`config.mk`:
```
export PLATFORM = asap7
export DESIGN_NAME = piso_serializer8
export DESIGN_NICKNAME = d
export VERILOG_FILES = /design/src/rtl/piso_serializer8.sv
export SDC_FILE = /design/constraint.sdc
export NUM_CORES = 1
export LEC_CHECK = 0
export ABC_AREA = 1
export BUFFER_PORTS_ARGS = -buffer_cell BUFx3_ASAP7_75t_R
export CAP_MARGIN = 10
export CORE_MARGIN = 2
export CORE_UTILIZATION = 35
export CORNER = TC
export DETAILED_ROUTE_END_ITERATION = 8
export GPL_TIMING_DRIVEN = 0
export PLACE_DENSITY = 0.68
export REMOVE_ABC_BUFFERS = 1
export SYNTH_ARGS = -nofsm -noshare
export SYNTH_HDL_FRONTEND = slang
export SYNTH_SLANG_ARGS = --single-unit
```
`constraint.sdc`:
```
# times in ps, capacitances in fF
create_clock -name clk -period 180 [get_ports clk]
set_input_delay 36 -clock clk [delete_from_list [all_inputs] [get_ports clk]]
set_output_delay 36 -clock clk [all_outputs]
set_load 5 [all_outputs]
```
`src/rtl/piso_serializer8.sv`:
```
// piso_serializer8: parallel-in, serial-out frame serializer, MSB first.
// A load in IDLE or DONE captures PI and shifts it out over WIDTH cycles.
// The frame ends with a single DONE cycle that pulses done.
// Optional feature macro: PISO_PARITY_EN. When it is defined, one even-parity
// bit (PAR state) follows the data bits.
//
// Handshake: load is a request and has no ready. It is accepted only when the
// FSM is in IDLE or DONE. A load while busy is dropped and is not queued.
// busy=1 marks cycles where SO carries frame content. done=1 marks the single
// cycle after the last bit.
module piso_serializer8 #(
  parameter int WIDTH = 8
) (
  input  logic             clk,
  input  logic             rst,
  input  logic [WIDTH-1:0] PI,
  input  logic             load,
  output logic             SO,
  output logic             busy,
  output logic             done,
  output logic [1:0]       state_dbg_o
);

  localparam int CW = $clog2(WIDTH);
  localparam logic [CW-1:0] CNT_LAST = CW'(WIDTH - 1);

  typedef enum logic [1:0] {
    S_IDLE  = 2'd0,
    S_SHIFT = 2'd1,
`ifdef PISO_PARITY_EN
    S_PAR   = 2'd2,
`endif
    S_DONE  = 2'd3
  } state_t;

  state_t           state_q, state_d;
  logic [WIDTH-1:0] sr_q, sr_d;
  logic [CW-1:0]    cnt_q, cnt_d;
`ifdef PISO_PARITY_EN
  logic             par_q, par_d;
`endif

  // State, shift register and bit counter; reset aborts any frame in flight.
  always_ff @(posedge clk) begin
    if (rst) begin
      state_q <= S_IDLE;
      sr_q    <= '0;
      cnt_q   <= '0;
`ifdef PISO_PARITY_EN
      par_q   <= 1'b0;
`endif
    end else begin
      state_q <= state_d;
      sr_q    <= sr_d;
      cnt_q   <= cnt_d;
`ifdef PISO_PARITY_EN
      par_q   <= par_d;
`endif
    end
  end

  // Next-state logic. DONE accepts a load exactly like IDLE, so frames can run back to back.
  always_comb begin
    state_d = state_q;
    sr_d    = sr_q;
    cnt_d   = cnt_q;
`ifdef PISO_PARITY_EN
    par_d   = par_q;
`endif
    case (state_q)
      S_IDLE, S_DONE: begin
        if (load) begin
          sr_d    = PI;
          cnt_d   = '0;
`ifdef PISO_PARITY_EN
          par_d   = ^PI;
`endif
          state_d = S_SHIFT;
        end else begin
          state_d = S_IDLE;
        end
      end
      S_SHIFT: begin
        sr_d  = {sr_q[WIDTH-2:0], 1'b0};
        cnt_d = cnt_q + 1'b1;
        if (cnt_q == CNT_LAST) begin
`ifdef PISO_PARITY_EN
          state_d = S_PAR;
`else
          state_d = S_DONE;
`endif
        end
      end
`ifdef PISO_PARITY_EN
      S_PAR: begin
        state_d = S_DONE;
      end
`endif
      default: begin
        state_d = S_IDLE;
      end
    endcase
  end

  // Outputs decode straight from registered state, so SO is flop-sourced and glitch-free in practice.
  always_comb begin
    SO   = 1'b0;
    busy = 1'b0;
    done = 1'b0;
    case (state_q)
      S_SHIFT: begin
        SO   = sr_q[WIDTH-1];
        busy = 1'b1;
      end
`ifdef PISO_PARITY_EN
      S_PAR: begin
        SO   = par_q;
        busy = 1'b1;
      end
`endif
      S_DONE: begin
        done = 1'b1;
      end
      default: begin
        SO   = 1'b0;
      end
    endcase
  end

  assign state_dbg_o = state_q;

endmodule

```
==> summary.txt <==
status -> finished with violations
failing checks -> setup timing
fmax -> 4470 MHz
Pwr per Cell Area -> 13100 nW/um^2
Fin Clk Skew -> 2.07 ps
commonest non-fill, non-tap cells in the layout -> OAI21x1, BUFx3, NOR2x2, INVx1
final setup margin -> -43.5 ps
Syn Area/Cell -> 0.131 sq um
half-perimeter wire length after placement -> 154 um
CTS sink cnt -> 13
GR Overflow Total -> 0
Register-to-Register Setup Slack -> -32 ps
Cell Area, Placed -> 13.9 sq um
commonest non-fill, non-tap cell in the layout -> OAI21x1
number of diodes -> 0
RSZ-0062 raised after global routing -> true
H-tree levels -> 1
Crit Path Category -> reg2out
Power Total -> 0.000220 W
WP buf/inv -> 2
Worst Tran Pin Value -> 59.5 ps
row count -> 21
Synth Cell Area -> 12.1 sq um
slowest stage delay, CP -> 80 ps
crit path max-delay cell type -> DFFHQNx2
PortBufs -> 15
CP Capture Type -> output pin
hold path endpoint -> sr_q[0]
WP data required -> 144 ps
FF-to-FF path depth -> 5
Longest Clk Path Bufs -> 2
Fin Setup TNS -> -466 ps
layout cell share with drive strength beyond 1 -> 49.6%
Die W -> 9.89 um
fin crit period -> 224 ps
vias per inst -> 5.17
Data arrival, critical path -> 188 ps
Finished Layout Cells -> 165
vias in the first global route -> 823
Synth area leader -> DFFHQNx1
clk root buf -> BUFx2
Critical Path Start -> state_dbg_o[0]
Netlist cell types -> 20
final WL -> 232 um
CP delay by family, top -> flip-flops
final instance area -> 16.8 sq um
Peak supply drop -> 0.00876 V
Post-DRT Antenna Nets -> 0
Worst Hold Depth -> 2
Core Box Area -> 33.1 sq um
post-synthesis register bit count -> 13
I/O Pins -> 16
vias -> 853
Final Net Count -> 135
CP Max Fanout -> 4
Iteration-0 DRC Markers -> 13
first-pass GRT wire length -> 377 um
Total GRT Usage -> 2.98%
routability cong. -> 0.481
TritonCTS clock tree -> built
Initial Util -> 36.7%
hold wc startpoint -> rst
period utilisation layout -> 124%
Worst-Skew Late Latency -> 42 ps
max-slew violations -> 0
leakage -> 15.0 nW
Mapped Cells -> 93
Syn. warnings -> 1
Placed Cells -> 145
Yosys top cell area share -> 31.2%
CP Cell Sequence -> INVx8 -> NAND2x2 -> NOR2x1 -> BUFx3
final setup violation count -> 16
max-cap violation count -> 0
FF-to-FF End -> sr_q[2]
Die ar. -> 97.8 sq um
DRC violations left -> 0
synth-to-layout area growth -> 38.7%
largest net degree at the start of global routing -> 10
die span in y -> 9.89 um
worst r2r src -> state_dbg_o[0]
final hold slack -> 4.83 ps
DR WL/cell -> 1.41 um
total CTS buffers -> 3
Max-slew headroom -> 81.4%
startpoint types -> flop
Tightest Hold Check Type -> in2reg
CTS clock-pin slew for the worst setup and hold paths -> 24 ps
Final Hold Vio Count -> 0
sequential-to-total area share from yosys stat -> 31.2%
Synth area leaders -> DFFHQNx1, OAI21x1, NOR2x1
DRT Pass-1 Iters -> 2
[routing by layer]
layer | track usage, % | share of wire (%) | vias up | wire, um
M1 | - | - | 355 | -
M2 | 5.68 | 36 | 460 | 83
M3 | 5.99 | 52 | 25 | 121
M4 | 1.48 | 6.0 | 13 | 14
M5 | 1.42 | 5.2 | 0 | 12
M6 | 0 | 0 | 0 | 0
M7 | 0 | 0 | - | 0
[cell type report]
class / instances / area, sq um
clock buffer: 4 / 0.292
fill: 169 / 16.2
sequential: 13 / 3.82
multi-input combinational: 60 / 7.30
inverter: 16 / 0.904
tap: 42 / 1.22
timing repair buffer: 30 / 3.30
[flip-flops by register name, summed over array words and instances, names as in the netlist]
name	flops
state_dbg_o	2
cnt_q	3
sr_q	8
[report_power, final]
part / internal [W] / switching, W / total, W
Sequential: 0.0000921 / 0.00000545 / 0.0000975
Clock: 0.0000226 / 0.0000290 / 0.0000516
Combinational: 0.0000325 / 0.0000387 / 0.0000713
[synthesized netlist by cell type, drive strengths merged]
master / count
NOR2: 19
AO21: 2
OAI21: 25
BUF: 5
INV: 16
AOI21: 5
AND2: 1
XOR2: 1
MAJ: 2
AND4: 1
NAND2: 3
DFFHQN: 13
[worst max path at each step]
stage | end | cells past startpoint
after floorplan | SO | 3
after global placement | busy | 4
after detailed placement | busy | 4
after CTS | SO | 4
after global routing | SO | 4
final | SO | 4
[timing repair]
| action | in CTS | in global routing |
|---|---|---|
| cloned | 0 | 1 |
| pin swaps | 7 | 17 |
| hold buffers | 0 | 0 |
| gates resized for setup | 25 | 9 |
| endpoints found under the setup margin | 18 | 17 |
| setup buffers | 12 | 4 |
[kinds of logic (layout without fill, tap and decap cells)]
logic type      Yosys count  in the layout  synth area share, %
simple gates             24             24                 21.2
buf+inv                  21             50                 13.7
fa+ha+maj                 2              3                 2.28
xor+xnor                  1              1                 1.32
flops                    13             13                 31.2
compound gates           32             32                 30.3
[stage by stage]
step | setup slack [ps] | util, %
floorplan | -65.8 | -
global placement | -80.1 | 42.1
detailed placement | -82.1 | 42.1
CTS | -45.4 | 48.8
global route | -51.0 | 50.9
finish | -43.5 | 50.9
No activity file was read; power rests on OpenSTA's default activity.
